## src/rtl/fsm_controle_param.sv

```systemverilog
// Sensor-triggered motor controller: synchroniser + debouncer on the raw sensor,
// 1 Hz prescaler, run/cooldown timing with stop and optional retrigger.
//
//   state | meaning
//   IDLE  | motor off, waiting for a debounced sensor rising edge
//   RUN   | motor on, timer_val counts remaining run seconds
//   COOL  | motor off, post-run lockout, sensor edges ignored
module fsm_controle_param #(
  parameter int CLK_FREQ     = 27_000_000,
  parameter int ON_TIME      = 20,
  parameter int COOLDOWN     = 0,
  parameter int TIMER_W      = 5,
  parameter int DEBOUNCE_CYC = 1024,
  parameter int SENSOR_ACT   = 1,
  parameter int RETRIGGER    = 0
) (
  input  logic               clk,
  input  logic               reset,
  input  logic               sensor_in,
  input  logic               stop,
  output logic               motor_on,
  output logic [TIMER_W-1:0] timer_val,
  output logic [1:0]         state_out,
  output logic               sensor_db,
  output logic               done
);

  localparam int PRESC_W = (CLK_FREQ > 1) ? $clog2(CLK_FREQ) : 1;
  localparam int DB_W    = (DEBOUNCE_CYC > 1) ? $clog2(DEBOUNCE_CYC) : 1;

  localparam logic [PRESC_W-1:0] PRESC_LAST = PRESC_W'(CLK_FREQ - 1);
  localparam logic [DB_W-1:0]    DB_LAST    = DB_W'(DEBOUNCE_CYC - 1);
  localparam logic [TIMER_W-1:0] ON_VAL     = TIMER_W'(ON_TIME);
  localparam logic [TIMER_W-1:0] COOL_VAL   = TIMER_W'(COOLDOWN);
  localparam logic [TIMER_W-1:0] ONE_T      = TIMER_W'(1);
  localparam logic               ACT_LVL    = (SENSOR_ACT != 0);
  localparam logic               RETRIG_EN  = (RETRIGGER != 0);
  localparam logic               COOL_EN    = (COOLDOWN != 0);

  typedef enum logic [1:0] {IDLE = 2'b00, RUN = 2'b01, COOL = 2'b10} state_t;

  state_t             state, state_n;
  logic               sync1, sync2, sens_norm;
  logic [DB_W-1:0]    db_cnt;
  logic               db_prev, trig_q;
  logic [PRESC_W-1:0] presc, presc_n;
  logic               tick, presc_clr;
  logic [TIMER_W-1:0] timer_n;
  logic               motor_n, done_n;

  assign sens_norm = sync2 ^ ~ACT_LVL;
  assign tick      = (presc == PRESC_LAST);
  assign state_out = state;

  // Edge detect is registered so the FSM sees trig two clocks after sensor_db rises.
  always_ff @(posedge clk) begin
    if (reset) begin
      sync1     <= 1'b0;
      sync2     <= 1'b0;
      db_cnt    <= '0;
      sensor_db <= 1'b0;
      db_prev   <= 1'b0;
      trig_q    <= 1'b0;
    end else begin
      sync1   <= sensor_in;
      sync2   <= sync1;
      db_prev <= sensor_db;
      trig_q  <= sensor_db & ~db_prev;
      if (sens_norm == sensor_db) begin
        db_cnt <= '0;
      end else if (db_cnt == DB_LAST) begin
        db_cnt    <= '0;
        sensor_db <= ~sensor_db;
      end else begin
        db_cnt <= db_cnt + DB_W'(1);
      end
    end
  end

  always_ff @(posedge clk) begin
    if (reset) begin
      state     <= IDLE;
      timer_val <= '0;
      motor_on  <= 1'b0;
      done      <= 1'b0;
      presc     <= '0;
    end else begin
      state     <= state_n;
      timer_val <= timer_n;
      motor_on  <= motor_n;
      done      <= done_n;
      presc     <= presc_n;
    end
  end

  always_comb begin
    state_n   = state;
    timer_n   = timer_val;
    motor_n   = motor_on;
    done_n    = 1'b0;
    presc_clr = 1'b0;
    case (state)
      IDLE: begin
        motor_n = 1'b0;
        timer_n = '0;
        if (!stop && trig_q) begin
          state_n   = RUN;
          timer_n   = ON_VAL;
          motor_n   = 1'b1;
          presc_clr = 1'b1;
        end
      end
      RUN: begin
        if (stop) begin
          state_n = IDLE;
          timer_n = '0;
          motor_n = 1'b0;
        end else if (trig_q && RETRIG_EN) begin
          timer_n   = ON_VAL;
          presc_clr = 1'b1;
        end else if (tick) begin
          if (timer_val > ONE_T) begin
            timer_n = timer_val - ONE_T;
          end else begin
            done_n  = 1'b1;
            motor_n = 1'b0;
            if (COOL_EN) begin
              state_n   = COOL;
              timer_n   = COOL_VAL;
              presc_clr = 1'b1;
            end else begin
              state_n = IDLE;
              timer_n = '0;
            end
          end
        end
      end
      COOL: begin
        motor_n = 1'b0;
        if (stop) begin
          state_n = IDLE;
          timer_n = '0;
        end else if (tick) begin
          if (timer_val > ONE_T) begin
            timer_n = timer_val - ONE_T;
          end else begin
            state_n = IDLE;
            timer_n = '0;
          end
        end
      end
      default: begin
        state_n = IDLE;
        timer_n = '0;
        motor_n = 1'b0;
      end
    endcase

    if (presc_clr || tick || state_n == IDLE) presc_n = '0;
    else                                        presc_n = presc + PRESC_W'(1);
  end

endmodule

```

## config.mk

```make
export PLATFORM = ihp-sg13g2
export DESIGN_NAME = fsm_controle_param
export DESIGN_NICKNAME = d
export VERILOG_FILES = /design/src/rtl/fsm_controle_param.sv
export SDC_FILE = /design/constraint.sdc
export NUM_CORES = 1
export LEC_CHECK = 0
export ABC_CLOCK_PERIOD_IN_PS = 4350
export BUFFER_PORTS_ARGS = -buffer_cell sg13g2_buf_2
export CORE_UTILIZATION = 45
export DETAILED_ROUTE_END_ITERATION = 7
export PLACE_DENSITY = 0.61
export SYNTH_ARGS = -nofsm -noshare
export SYNTH_HDL_FRONTEND = slang
export SYNTH_SLANG_ARGS = --single-unit
```

## constraint.sdc

```tcl
create_clock -name clk -period 4.35 [get_ports clk]
set_clock_uncertainty 0.1 [all_clocks]
set_input_delay 0.6525 -clock clk [delete_from_list [all_inputs] [get_ports clk]]
set_output_delay 0.6525 -clock clk [all_outputs]
set_load 0.05 [all_outputs]
```

Word level (Yosys, flattened, before mapping)
Index checks and enable logic that the tools add are counted.
Word-level totals
  register bits after elaboration: 49
  input port bits: 4
  word-level logic and storage cells: 58
  output and inout bits: 10
Cells by class
  $lt $le $gt $ge: 1
  eq/ne operators: 8
  reductions and logical operators: 12
  bitwise logic cells: 6
  $add $sub $neg: 3
  muxes and demuxes: 17
Operators by type and width (count)
  25-bit by 1-bit adder with 25-bit output, second input constant: 1
  25-bit == test, second input constant: 1
  5-bit 2-to-1 mux: 4
  10-bit by 1-bit adder with 10-bit output, second input constant: 1
  10-bit == test, second input constant: 1
  5-bit case mux with 2 select lines: 1
  2-bit 2-to-1 mux: 4
  1-bit 2-to-1 mux: 6
  3-bit inequality test, second input constant: 2
  5-bit by 1-bit greater-than comparator with 1-bit output, second input constant: 1
  1-bit inverter: 5
  5-bit by 1-bit subtractor with 5-bit output, second input constant: 1
  2-bit logical NOT: 2
  2-bit case mux with 2 select lines: 1
  2-bit AND reduction: 2
  2-bit OR reduction: 2
  4-bit OR reduction: 1
  3-bit by 1-bit inequality test with 1-bit output, second input constant: 1
  3-bit OR reduction: 1
  2-bit by 1-bit == test with 1-bit output, second input constant: 1
  2-bit == test, second input constant: 1
  1-bit logical OR: 2
  1-bit case mux with 2 select lines: 1
  1-bit bitwise AND: 1
  3 further kinds: 3

Longest topological paths before layout
Gate-level depths: netlist of the first run.
  depth in word-level cells: 8
  mapped depth: 6
  mapped depth without buffers: 5

Worst setup path after synthesis of the first run
Ideal clock, no wire load.
  path type: input to register
  start point: input port stop
  end point: register presc[10]
  setup slack: 2.953 ns
  cell stages on the path: 4
  arrival: 1.175 ns
  buffers on the path: 1
  library setup time: 0.122 ns
  required time: 4.128 ns
  cells stage by stage: or3_1 > nand2b_1 > buf_2 > nor2_1
Between the ends
  word-level cells in the longest chain between the ends: 7
  elaborated cells on any way between the ends: 11
  those cells by class: mux (5); reduce/logical (6)
Ends and longest elaborated chain
  start: declaration: RTL line 20  | input logic stop,
  1-bit logical NOT: RTL line 106  | if (!stop && trig_q) begin
  1-bit logical AND: RTL line 106
  2-bit 2-to-1 mux or 1-bit 2-to-1 mux (tied branches): RTL line 106
  2-bit case mux with 2 select lines or 1-bit 2-to-1 mux (tied branches): RTL line 102  | case (state)
  2-bit logical NOT or 1-bit logical OR (tied branches): RTL line 159  | if (presc_clr || tick || state_n == IDLE) presc_n = '0;
  1-bit logical OR *: RTL line 159
  2-bit OR reduction (no line) *
  end signal: assignment: RTL line 92  | presc <= presc_n;
  end: declaration: RTL line 46  | logic [PRESC_W-1:0] presc, presc_n;
Mark *: on every way between the ends. The rest lies on a longest branch, timed or not.
A chain may end at the register's enable or synchronous reset.

Worst setup path after layout of the first run
  start point: register presc[0]
  end point: register presc[22]
Between the ends
  word-level cells in the longest chain between the ends: 7
  elaborated cells on any way between the ends: 9
  those cells by class: add/sub (1); eq/ne (1); mux (3); reduce/logical (4)
Ends and longest elaborated chain
  25-bit == test: RTL line 52  | assign tick = (presc == PRESC_LAST);
  2-bit 2-to-1 mux: RTL line 121  | end else if (tick) begin
  2-bit 2-to-1 mux: RTL line 140  | if (stop) begin
  2-bit case mux with 2 select lines: RTL line 102
  2-bit logical NOT: RTL line 159
  1-bit logical OR: RTL line 159
  2-bit OR reduction (no line)
Several ways; a longest one is shown, not always the timed one.

==> summary.md, run 1 <==
| Metric | Value |
|---|---|
| Achievable Freq | 545 MHz |
| Num ports | 14 |
| GPL Wtd Cong | 0.457 |
| Top cell type's share of synthesized area | 58.2% |
| Share of layout cells above drive strength 1 | 8.00% |
| Final slew viol count | 0 |
| Gr usage total | 4.55% |
| Leak Pwr | 256 nW |
| Clk sinks | 49 |
| Count leader, synth | dfrbpq_1 |
| Setup bufs post-CTS | 0 |
| Dpl ws | 2.50 ns |
| Die ar. | 0.0171 mm² |
| Drt initial violations | 47 |
| Net Sw Frac | 13.4% |
| Reg power frac | 76.2% |
| Power per cell area | 167 mW/mm² |
| Nets@finish | 299 |
| Clock power share | 22.7% |
| R2R Path End | presc[22] |
| Status | finished clean |
| # H-tree levels | 3 |
| Routed Antenna Nets | 0 |
| PnR worst setup slack | 2.52 ns |
| R2r worst-path depth | 7 |
| Vias/cell | 5.16 |
| Final critical-path share of the clock period | 42.1% |
| N_diodes | 0 |
| Hold Violations, Final | 0 |
| NetSw | 0.107 mW |
| Netlist Area Pre-Place | 0.00413 mm² |
| Synth top cells by count | dfrbpq_1 (49), nor2_1 (39), xor2_1 (25) |
| Worst-skew pair later-pin latency | 0.23 ns |
| Hold Slack | 0.124 ns |
| Crit. Startpoint | presc[0] |
| Hold Crit Class | flip-flop to flip-flop |
| Yosys reg bits | 49 |
| Worst Tran Pin Value | 0.389 ns |
| Chip width | 131 µm |
| Largest net degree at the start of global routing | 9 |
| Clock Pin Slew Worst Setup and Hold Paths | 0.05 ns |
| CTS max path bufs | 2 |
| Main synth FF type | dfrbpq_1 |
| First-pass GRT wire length | 8790 µm |
| Cts bufs inserted | 9 |
| Crit path time final | 1.83 ns |
| PostCTS Resize Cnt | 0 |
| Origin of the critical flop-to-flop path | presc[0] |
| Die Ht | 131 µm |
| Critical Path AT | 1.85 ns |
| CP Data Required Time | 4.36 ns |
| Post-Route Setup TNS | 0 ns |
| Unrepaired setup endpoints after global routing | false |
| Area Growth Syn to Fin | 15.5% |
| Crit Path Class | flip-flop to flip-flop |
| Initial antenna violation count | 0 |
| Relative max-transition margin | 84.5% |
| GRT overflow | 0 |
| Pint | 0.691 mW |
| Buffers on Ports | 13 |
| Placed Area | 0.00460 mm² |
| Core Area | 0.00862 mm² |
| Max-cap violations | 0 |
| Seq/Total Area, Yosys | 58.2% |
| DRC | 0 |
| Largest cells by area after synthesis | dfrbpq_1 (58%), xor2_1 (8.8%), nor2_1 (6.9%), xnor2_1 (3.5%), nand2_1 (2.8%) |
| Final setup vio count | 0 |
| Vias in the first global route | 1,602 |
| CP endpoint kind | flip-flop |
| Vias | 1,549 |
| Comb pwr share | 1.1% |
| Max-fanout violation count | 0 |
| Syn Area/Cell | 18.7 µm² |
| Post-synthesis cell count | 221 |
| Area leader, netlist | dfrbpq_1 |
| Row cnt | 24 |
| Unique masters post-synth | 28 |
| Largest fanout on the critical path | 8 |
| Synth Warn # | 1 |
| Initial core utilization | 47.9% |
| CTS tree | done |
| Routed WL | 5210 µm |
| Detailed placement HPWL | 3730 µm |
| N_taps | 0 |
| Hold_buf cts | 0 |
| CP startpoint kind | flip-flop |
| Reg2Reg Setup Slack | 2.52 ns |
| Worst IR Drop VDD | 0.00119 V |
| Wire length per cell | 17.4 µm |
| Detailed Routing Iterations Pass 1 | 4 |
| CP endpoint | presc[22] |
| CTS root buf | buf_4 |
| Post-route cell area | 0.00477 mm² |
==> flip-flops by register name, indices dropped and copies added (netlist names) <==
register and flops:
db_cnt 10, db_prev 1, done 1, motor_on 1
presc 25, sens_norm 1, sensor_db 1, state_out 2
sync1 1, timer_val 5, trig_q 1
==> cell families (layout without fill, tap and decap cells) <==
logic type / count (synthesis) / count (layout) / synth area share [%]
simple gates: 113 / 113 / 24.5
flops: 49 / 49 / 58.2
buf+inv: 8 / 39 / 1.49
other cells: 1 / 49 / 0.176
compound gates: 15 / 15 / 3.38
xor+xnor: 35 / 35 / 12.3
==> power by group through the flow <==
stage          Sequential, mW  Clock (mW)  Combinational (mW)
2_1_floorplan           0.617           0             0.00655
3_3_place_gp            0.617           0             0.00815
3_5_place_dp            0.617           0             0.00819
4_1_cts                 0.608       0.191             0.00821
5_1_grt                 0.607       0.208              0.0103
6_report                0.608       0.181             0.00888
==> cell type report <==
type	count	area [µm²]
inverter	4	21.8
tie	49	356
clock inverter	7	38.1
sequential	49	2400
multi-input combinational	163	1660
timing repair buffer	19	161
fill	482	3860
clock buffer	9	131
==> worst max-delay path, cell delays in order (launching register included) <==
cell	delay (ns)
dfrbpq_1	0.23
nand4_1	0.31
nor2_2	0.20
nand4_1	0.29
nand2b_1	0.17
buf_1	0.16
buf_1	0.19
nor2_1	0.08
==> worst min path at each step <==
stage	startpoint	endpoint	slack (ns)	cells after the start
3_3_place_gp	db_prev	trig_q	0.12	1
5_1_grt	db_prev	trig_q	0.14	1
6_report	db_prev	trig_q	0.12	1
3_5_place_dp	db_prev	trig_q	0.12	1
2_1_floorplan	db_prev	trig_q	0.11	1
4_1_cts	db_prev	trig_q	0.13	1
==> layer usage <==
layer / up-vias / wire length, µm / GRT usage (%)
Metal5: - / 0 / 0
Metal4: 0 / 39 / 0
Metal3: 12 / 2080 / 6.54
Metal2: 648 / 3090 / 12.4
Metal1: 889 / - / -
==> layout by cell type (no fill, tap or decap), types with 2 or more instances in the layout <==
cell type	netlist	layout
dfrbpq_1	49	49
and3_1	2	2
nor3_1	2	2
and2_1	4	4
or4_1	2	2
nand2b_1	6	6
nor2_1	39	39
o21ai_1	7	7
and4_1	2	2
nor2b_1	6	6
buf_2	2	13
a21oi_1	7	7
buf_4	1	9
or3_1	3	3
inv_1	4	11
nand2_1	16	16
nand3_1	11	11
xor2_1	25	25
buf_1	1	6
or2_1	2	2
tiehi	1	49
nor4_1	5	5
nand4_1	10	10
xnor2_1	10	10
==> stage by stage <==
stage          instances  utilization [%]  power (mW)
2_1_floorplan        269                -       0.623
3_3_place_gp         284             53.3       0.625
3_5_place_dp         284             53.3       0.625
4_1_cts              300             55.3       0.807
5_1_grt              300             55.3       0.825
6_report             300             55.3       0.798
Note: power is estimated with default switching activity, not from simulation.
==> run 2, diff against run 1 <==
- ABC_CLOCK_PERIOD_IN_PS: 4350 -> 1700
- clock period: 4.35 -> 1.7 ns (I/O delays scaled with it)
==> run 2 against run 1 <==
Compared with the run above:
- global-route usage rose by 0.23 points
- combinational power grew to 2.6 times the previous value
- first-iteration DRC count is 49% higher
- final cell count grew 2.0%
- critical path depth shrank 1
- clock-buffer cell count unchanged
- critical endpoint is now done
==> summary.md, run 2 (synthesis results as in run 1) <==
| Metric | Value |
|---|---|
| CP delay by family, top | simple AND/OR/NAND/NOR gates (unchanged) |
| Largest Register | presc (unchanged) |
| GRT overflow | 0 (unchanged) |
| Critical path, cell by cell | nand4_1 -> nor2_2 -> nand4_1 -> buf_4 -> nor2b_1 -> and3_1 (was nand4_1 -> nor2_2 -> nand4_1 -> nand2b_1 -> buf_1 -> buf_1 -> nor2_1) |
| Reg2Reg Setup Slack | 0.22 ns (was 2.52 ns) |
| GRT Metal3 Usage | 7.40% (was 6.54%) |
| Nets@finish | 305 (was 299) |
| Area Growth Syn to Fin | 16.7% (was 15.5%) |
| Relative max-transition margin | 87.7% (was 84.5%) |
| GRT Max-Usage Layer | Metal2 (unchanged) |
| Max-cap violations | 0 (unchanged) |
| Crit path time final | 1.48 ns (was 1.83 ns) |
| CP Data Required Time | 1.72 ns (was 4.36 ns) |
| Slowest stage delay, CP | 0.25 ns (was 0.31 ns) |
| CTS max path bufs | 2 (unchanged) |
| CP endpoint | done (was presc[22]) |
| Vias/cell | 4.96 (was 5.16) |
| Unrepaired setup endpoints after global routing | false (unchanged) |
| Final slew viol count | 0 (unchanged) |
| Row cnt | 24 (unchanged) |
| Share of layout cells above drive strength 1 | 8.17% (was 8.00%) |
| Origin of the critical flop-to-flop path | presc[1] (was presc[0]) |
| DRC | 0 (unchanged) |
| Core Area | 0.00862 mm² (unchanged) |
| Most frequent cells in the layout | dfrbpq_1 (49), tiehi (49), nor2_1 (39) (unchanged) |
| Drt initial violations | 70 (was 47) |
| Num ports | 14 (unchanged) |
| CTS tree | done (unchanged) |
| Achievable Freq | 674 MHz (was 545 MHz) |
| Leak Pwr | 249 nW (was 256 nW) |
| Vias in the first global route | 1,608 (was 1,602) |
| Final setup vio count | 0 (unchanged) |
| Clk sinks | 49 (unchanged) |
| Power per cell area | 424 mW/mm² (was 167 mW/mm²) |
| Largest net degree at the start of global routing | 9 (unchanged) |
| Pint | 1.77 mW (was 0.691 mW) |
| Largest fanout on the critical path | 5 (was 8) |
| Die Ht | 131 µm (unchanged) |
| Worst Tran Pin Value | 0.307 ns (was 0.389 ns) |
| Post-Route Setup TNS | 0 ns (unchanged) |
| # H-tree levels | 3 (unchanged) |
| First-pass GRT wire length | 9110 µm (was 8790 µm) |
| CTS root buf | buf_4 (unchanged) |
| Net Sw Frac | 13.3% (was 13.4%) |
| Hold_buf cts | 0 (unchanged) |
| N_diodes | 0 (unchanged) |
| Vias | 1,517 (was 1,549) |
| GR Util Metal4 | 0% (unchanged) |
| Worst-skew pair later-pin latency | 0.23 ns (about the same) |
| Max reg flops | 25 (unchanged) |
| Crit Path Class | flip-flop to flip-flop (unchanged) |
| Gr usage total | 4.78% (was 4.55%) |
| Status | finished clean (unchanged) |
| Path length in cells of the critical path | 6 (was 7) |
| Routed WL | 5310 µm (was 5210 µm) |
| R2r worst-path depth | 6 (was 7) |
| R2R Path End | done (was presc[22]) |
| N_taps | 0 (unchanged) |
| Placed Area | 0.00463 mm² (was 0.00460 mm²) |
| Clock Pin Slew Worst Setup and Hold Paths | 0.05 ns (about the same) |
| Worst path bufs/invs | 1 (was 2) |
| CP max-delay cell | nand4_1 (unchanged) |
| Detailed placement HPWL | 4000 µm (was 3730 µm) |
| Hold Crit Class | input pin to flip-flop (was flip-flop to flip-flop) |
| Crit. Startpoint | presc[1] (was presc[0]) |
| CP startpoint kind | flip-flop (unchanged) |
| Cts bufs inserted | 9 (unchanged) |
| Initial antenna violation count | 0 (unchanged) |
| Fillcell total | 493 (was 482) |
| Largest registers | presc (25), db_cnt (10), timer_val (5) (unchanged) |
| Chip width | 131 µm (unchanged) |
| Worst IR Drop VDD | 0.00302 V (was 0.00119 V) |
| Reg power frac | 76.3% (was 76.2%) |
| Metal2 Resource Use GR | 12.3% (was 12.4%) |
| NetSw | 0.272 mW (was 0.107 mW) |
| CP endpoint kind | flip-flop (unchanged) |
| GPL Wtd Cong | 0.457 (unchanged) |
| Routed Antenna Nets | 0 (unchanged) |
| Detailed Routing Iterations Pass 1 | 4 (unchanged) |
| Clock power share | 22.6% (was 22.7%) |
| Comb pwr share | 1.1% (about the same) |
| Wire length per cell | 17.3 µm (was 17.4 µm) |
| CP most frequent cell | nand4_1 |
| Critical Path AT | 1.50 ns (was 1.85 ns) |
| Initial core utilization | 47.9% (unchanged) |
| Power Total | 2.04 mW (was 0.798 mW) |
| Post-route cell area | 0.00482 mm² (was 0.00477 mm²) |
| Max-fanout violation count | 0 (unchanged) |
| Hold Violations, Final | 0 (unchanged) |
| Buffers on Ports | 13 (unchanged) |
| Die ar. | 0.0171 mm² (unchanged) |
| Final critical-path share of the clock period | 87.2% (was 42.1%) |
[run 2: layout make-up]
class | instances | area (µm²) | area share (%)
clock buffers | 9 | 131 | 2.71
clock inverters | 7 | 38.1 | 0.791
inverters | 4 | 21.8 | 0.452
multi-input cells | 163 | 1660 | 34.4
flip-flops and latches | 49 | 2400 | 49.8
tie cells | 49 | 356 | 7.38
repair buffers | 25 | 212 | 4.41
[run 2: worst reg2reg max path, stage delays in order (launching register included)]
cell      delay [ns]
dfrbpq_1        0.22
nand4_1         0.25
nor2_2          0.18
nand4_1         0.17
buf_4           0.13
nor2b_1         0.16
and3_1          0.16
[run 2: per-layer routing]
metal	routed length [µm]	up-vias
Metal4	78	0
Metal5	0	-
Metal2	2970	610
Metal1	-	896
Metal3	2260	11
[run 2: worst min path at each step]
stage          startpoint  cells after the start  slack (ns)            to
4_1_cts             reset                      2        0.05  timer_val[4]
3_5_place_dp      db_prev                      1        0.13        trig_q
2_1_floorplan     db_prev                      1        0.11        trig_q
6_report            reset                      2        0.07  timer_val[4]
5_1_grt             reset                      2        0.04  timer_val[4]
3_3_place_gp      db_prev                      1        0.13        trig_q
[run 2: what timing repair did]
item,in CTS,in global routing
resized for setup,0,0
setup buffers,0,1
setup endpoints to repair,0,28
[run 2: power groups by stage]
stage | combinational, mW | clock, mW | sequential [mW]
6_report | 0.0227 | 0.462 | 1.56
5_1_grt | 0.0264 | 0.526 | 1.55
4_1_cts | 0.0214 | 0.484 | 1.56
3_5_place_dp | 0.0213 | 0 | 1.58
3_3_place_gp | 0.0209 | 0 | 1.58
2_1_floorplan | 0.0167 | 0 | 1.58
[run 2: stage by stage]
stage | setup WS, ns | util, % | instances | hold slack, ns
after detailed placement | 0.0665 | 53.7 | 289 | 0.129
after CTS | 0.0472 | 55.7 | 305 | 0.0530
final | 0.217 | 55.9 | 306 | 0.0651
after floorplan | 0.324 | - | 269 | 0.114
after global routing | 0.0837 | 55.9 | 306 | 0.0397
after global placement | 0.157 | 53.7 | 289 | 0.127
==> run 3, diff against run 2 <==
- CORE_ASPECT_RATIO: unset -> 1.25
- PLACE_DENSITY: 0.61 -> unset
==> run 3 against run 2 <==
Compared with the run above:
- maximum frequency up 1.4%
- global-route usage is 0.11 points higher
- final cell count rose by 0.65%
- sequential power is essentially flat
- flip-flop and latch count unchanged
- cell area grew 0.19%
- sequential share of layout area fell by 0.094 points
- critical path type unchanged
- highest routed layer unchanged
==> summary.md, run 3 (synthesis results as in run 1) <==
| Metric | Value |
|---|---|
| Hold_buf cts | 0 (unchanged) |
| Largest fanout on the critical path | 6 (was 5) |
| Most frequent cells in the layout | dfrbpq_1 (49), tiehi (49), nor2_1 (39) (unchanged) |
| Area Growth Syn to Fin | 16.9% (was 16.7%) |
| Power per cell area | 424 mW/mm² (about the same) |
| CP Data Required Time | 1.72 ns (about the same) |
| CTS max path bufs | 2 (unchanged) |
| Die ar. | 0.0171 mm² (about the same) |
| Largest registers | presc (25), db_cnt (10), timer_val (5) (unchanged) |
| First-pass GRT wire length | 9300 µm (was 9110 µm) |
| R2R Path End | presc[19] (was done) |
| Layout Cells excl Fill | 308 (was 306) |
| Slowest stage delay, CP | 0.29 ns (was 0.25 ns) |
| Leak Pwr | 257 nW (was 249 nW) |
| Detailed Routing Iterations Pass 1 | 4 (unchanged) |
| DRC | 0 (unchanged) |
| Origin of the critical flop-to-flop path | presc[10] (was presc[1]) |
| Comb pwr share | 1.1% (about the same) |
| Crit path time final | 1.46 ns (was 1.48 ns) |
| Final slew viol count | 0 (unchanged) |
| Share of layout cells above drive strength 1 | 8.12% (was 8.17%) |
| Routed WL | 5400 µm (was 5310 µm) |
| CP most frequent cell | buf_1 (was nand4_1) |
| Worst-skew pair later-pin latency | 0.23 ns (about the same) |
| Initial core utilization | 47.6% (was 47.9%) |
| Reg power frac | 76.1% (was 76.3%) |
| CTS root buf | buf_4 (unchanged) |
| CP max-delay cell | nor4_2 (was nand4_1) |
| Gr usage total | 4.88% (was 4.78%) |
| R2r worst-path depth | 8 (was 6) |
| Reg2Reg Setup Slack | 0.24 ns (was 0.22 ns) |
| Worst Tran Pin Value | 0.355 ns (was 0.307 ns) |
| Initial antenna violation count | 0 (unchanged) |
| Largest net degree at the start of global routing | 9 (unchanged) |
| Fin util | 55.7% (was 55.9%) |
| Detailed placement HPWL | 4030 µm (was 4000 µm) |
| Wire length per cell | 17.5 µm (was 17.3 µm) |
| Hold Violations, Final | 0 (unchanged) |
| N_taps | 0 (unchanged) |
| Setup bufs post-CTS | 0 (unchanged) |
| Pint | 1.77 mW (about the same) |
| # H-tree levels | 3 (unchanged) |
| CP endpoint kind | flip-flop (unchanged) |
| PnR worst setup slack | 0.237 ns (was 0.217 ns) |
| Power Total | 2.05 mW (was 2.04 mW) |
| Achievable Freq | 684 MHz (was 674 MHz) |
| NetSw | 0.278 mW (was 0.272 mW) |
| PostCTS Resize Cnt | 0 (unchanged) |
| CTS tree | done (unchanged) |
| Unrepaired setup endpoints after global routing | false (unchanged) |
| Relative max-transition margin | 85.9% (was 87.7%) |
| Routed Antenna Nets | 0 (unchanged) |
| Num ports | 14 (unchanged) |
| Crit Path Class | flip-flop to flip-flop (unchanged) |
| Worst IR Drop VDD | 0.00409 V (was 0.00302 V) |
| Dpl ws | 0.212 ns (was 0.0665 ns) |
| Vias | 1,559 (was 1,517) |
| Critical path, cell by cell | nand4_1 -> buf_2 -> buf_1 -> nor4_2 -> buf_1 -> nand3_1 -> xor2_1 -> nor2_1 (was nand4_1 -> nor2_2 -> nand4_1 -> buf_4 -> nor2b_1 -> and3_1) |
| Max-cap violations | 0 (unchanged) |
| Max reg flops | 25 (unchanged) |
| WHS Path Cells | 2 (unchanged) |
| Clock power share | 22.8% (was 22.6%) |
| N_diodes | 0 (unchanged) |
| Net Sw Frac | 13.6% (was 13.3%) |
| Final critical-path share of the clock period | 86.0% (was 87.2%) |
| Drt initial violations | 65 (was 70) |
| GRT overflow | 0 (unchanged) |
| Vias/cell | 5.06 (was 4.96) |
| Row cnt | 27 (was 24) |
| Worst hold path startpoint | sensor_in (was reset) |
| Largest Register | presc (unchanged) |
| Vias in the first global route | 1,610 (was 1,608) |
| Core Area | 0.00867 mm² (was 0.00862 mm²) |
| Max-fanout violation count | 0 (unchanged) |
| Cts bufs inserted | 9 (unchanged) |
| Final setup vio count | 0 (unchanged) |
| Post-Route Setup TNS | 0 ns (unchanged) |
| Clock Pin Slew Worst Setup and Hold Paths | 0.05 ns (about the same) |
| Hold Crit Class | input pin to flip-flop (unchanged) |
| Nets@finish | 307 (was 305) |
| Hold endpoint | sync1 (was timer_val[4]) |
| Placed insts | 290 (was 289) |
| GPL Wtd Cong | 0.475 (was 0.457) |
| Clk sinks | 49 (unchanged) |
| Buffers on Ports | 13 (unchanged) |
| Chip width | 121 µm (was 131 µm) |
| Critical Path AT | 1.48 ns (was 1.50 ns) |
| Die Ht | 142 µm (was 131 µm) |
| CP startpoint kind | flip-flop (unchanged) |
| Status | finished clean (unchanged) |
[run 3: area by class of cell]
cell class,instances,area [µm²]
Fill cell,483,3840
Timing Repair Buffer,27,221
Tie cell,49,356
Inverter,4,21.8
Clock inverter,7,38.1
Multi-Input combinational cell,163,1660
Sequential cell,49,2400
Clock buffer,9,131
[run 3: how the worst max path moves through the flow]
stage                     startpoint         to  slack (ns)
after floorplan             presc[0]  presc[24]        0.32
after global placement     presc[10]   presc[8]        0.24
after detailed placement   presc[10]  presc[15]        0.21
after CTS                  presc[10]  presc[15]        0.19
after global routing       presc[10]   presc[8]        0.07
final                      presc[10]  presc[19]        0.24
[run 3: worst max-delay path, delay by kind of cell (launching register included)]
kind                   cells  cell delay (ns)
AND/OR/NAND/NOR            4             0.55
flip-flops                 1             0.23
XOR/XNOR                   1             0.11
buffers and inverters      3             0.34
[run 3: per-stage QoR]
step	hold slack [ns]	cell area, µm²
2_1_floorplan	0.114	4480
3_3_place_gp	0.141	4640
3_5_place_dp	0.143	4640
4_1_cts	0.0598	4810
5_1_grt	0.0463	4830
6_report	0.0679	4830
[run 3: metal layers]
layer	up-vias	GRT usage, %	wire length, µm
Metal5	-	0	0
Metal4	0	0	25
Metal3	6	6.70	2030
Metal2	648	13.6	3340
Metal1	905	-	-
[run 3: power by group through the flow]
stage / sequential (mW) / combinational, mW / clock (mW)
finish: 1.56 / 0.0227 / 0.467
floorplan: 1.58 / 0.0167 / 0
detailed placement: 1.58 / 0.0214 / 0
global placement: 1.58 / 0.0213 / 0
global route: 1.55 / 0.0272 / 0.524
CTS: 1.56 / 0.0214 / 0.483
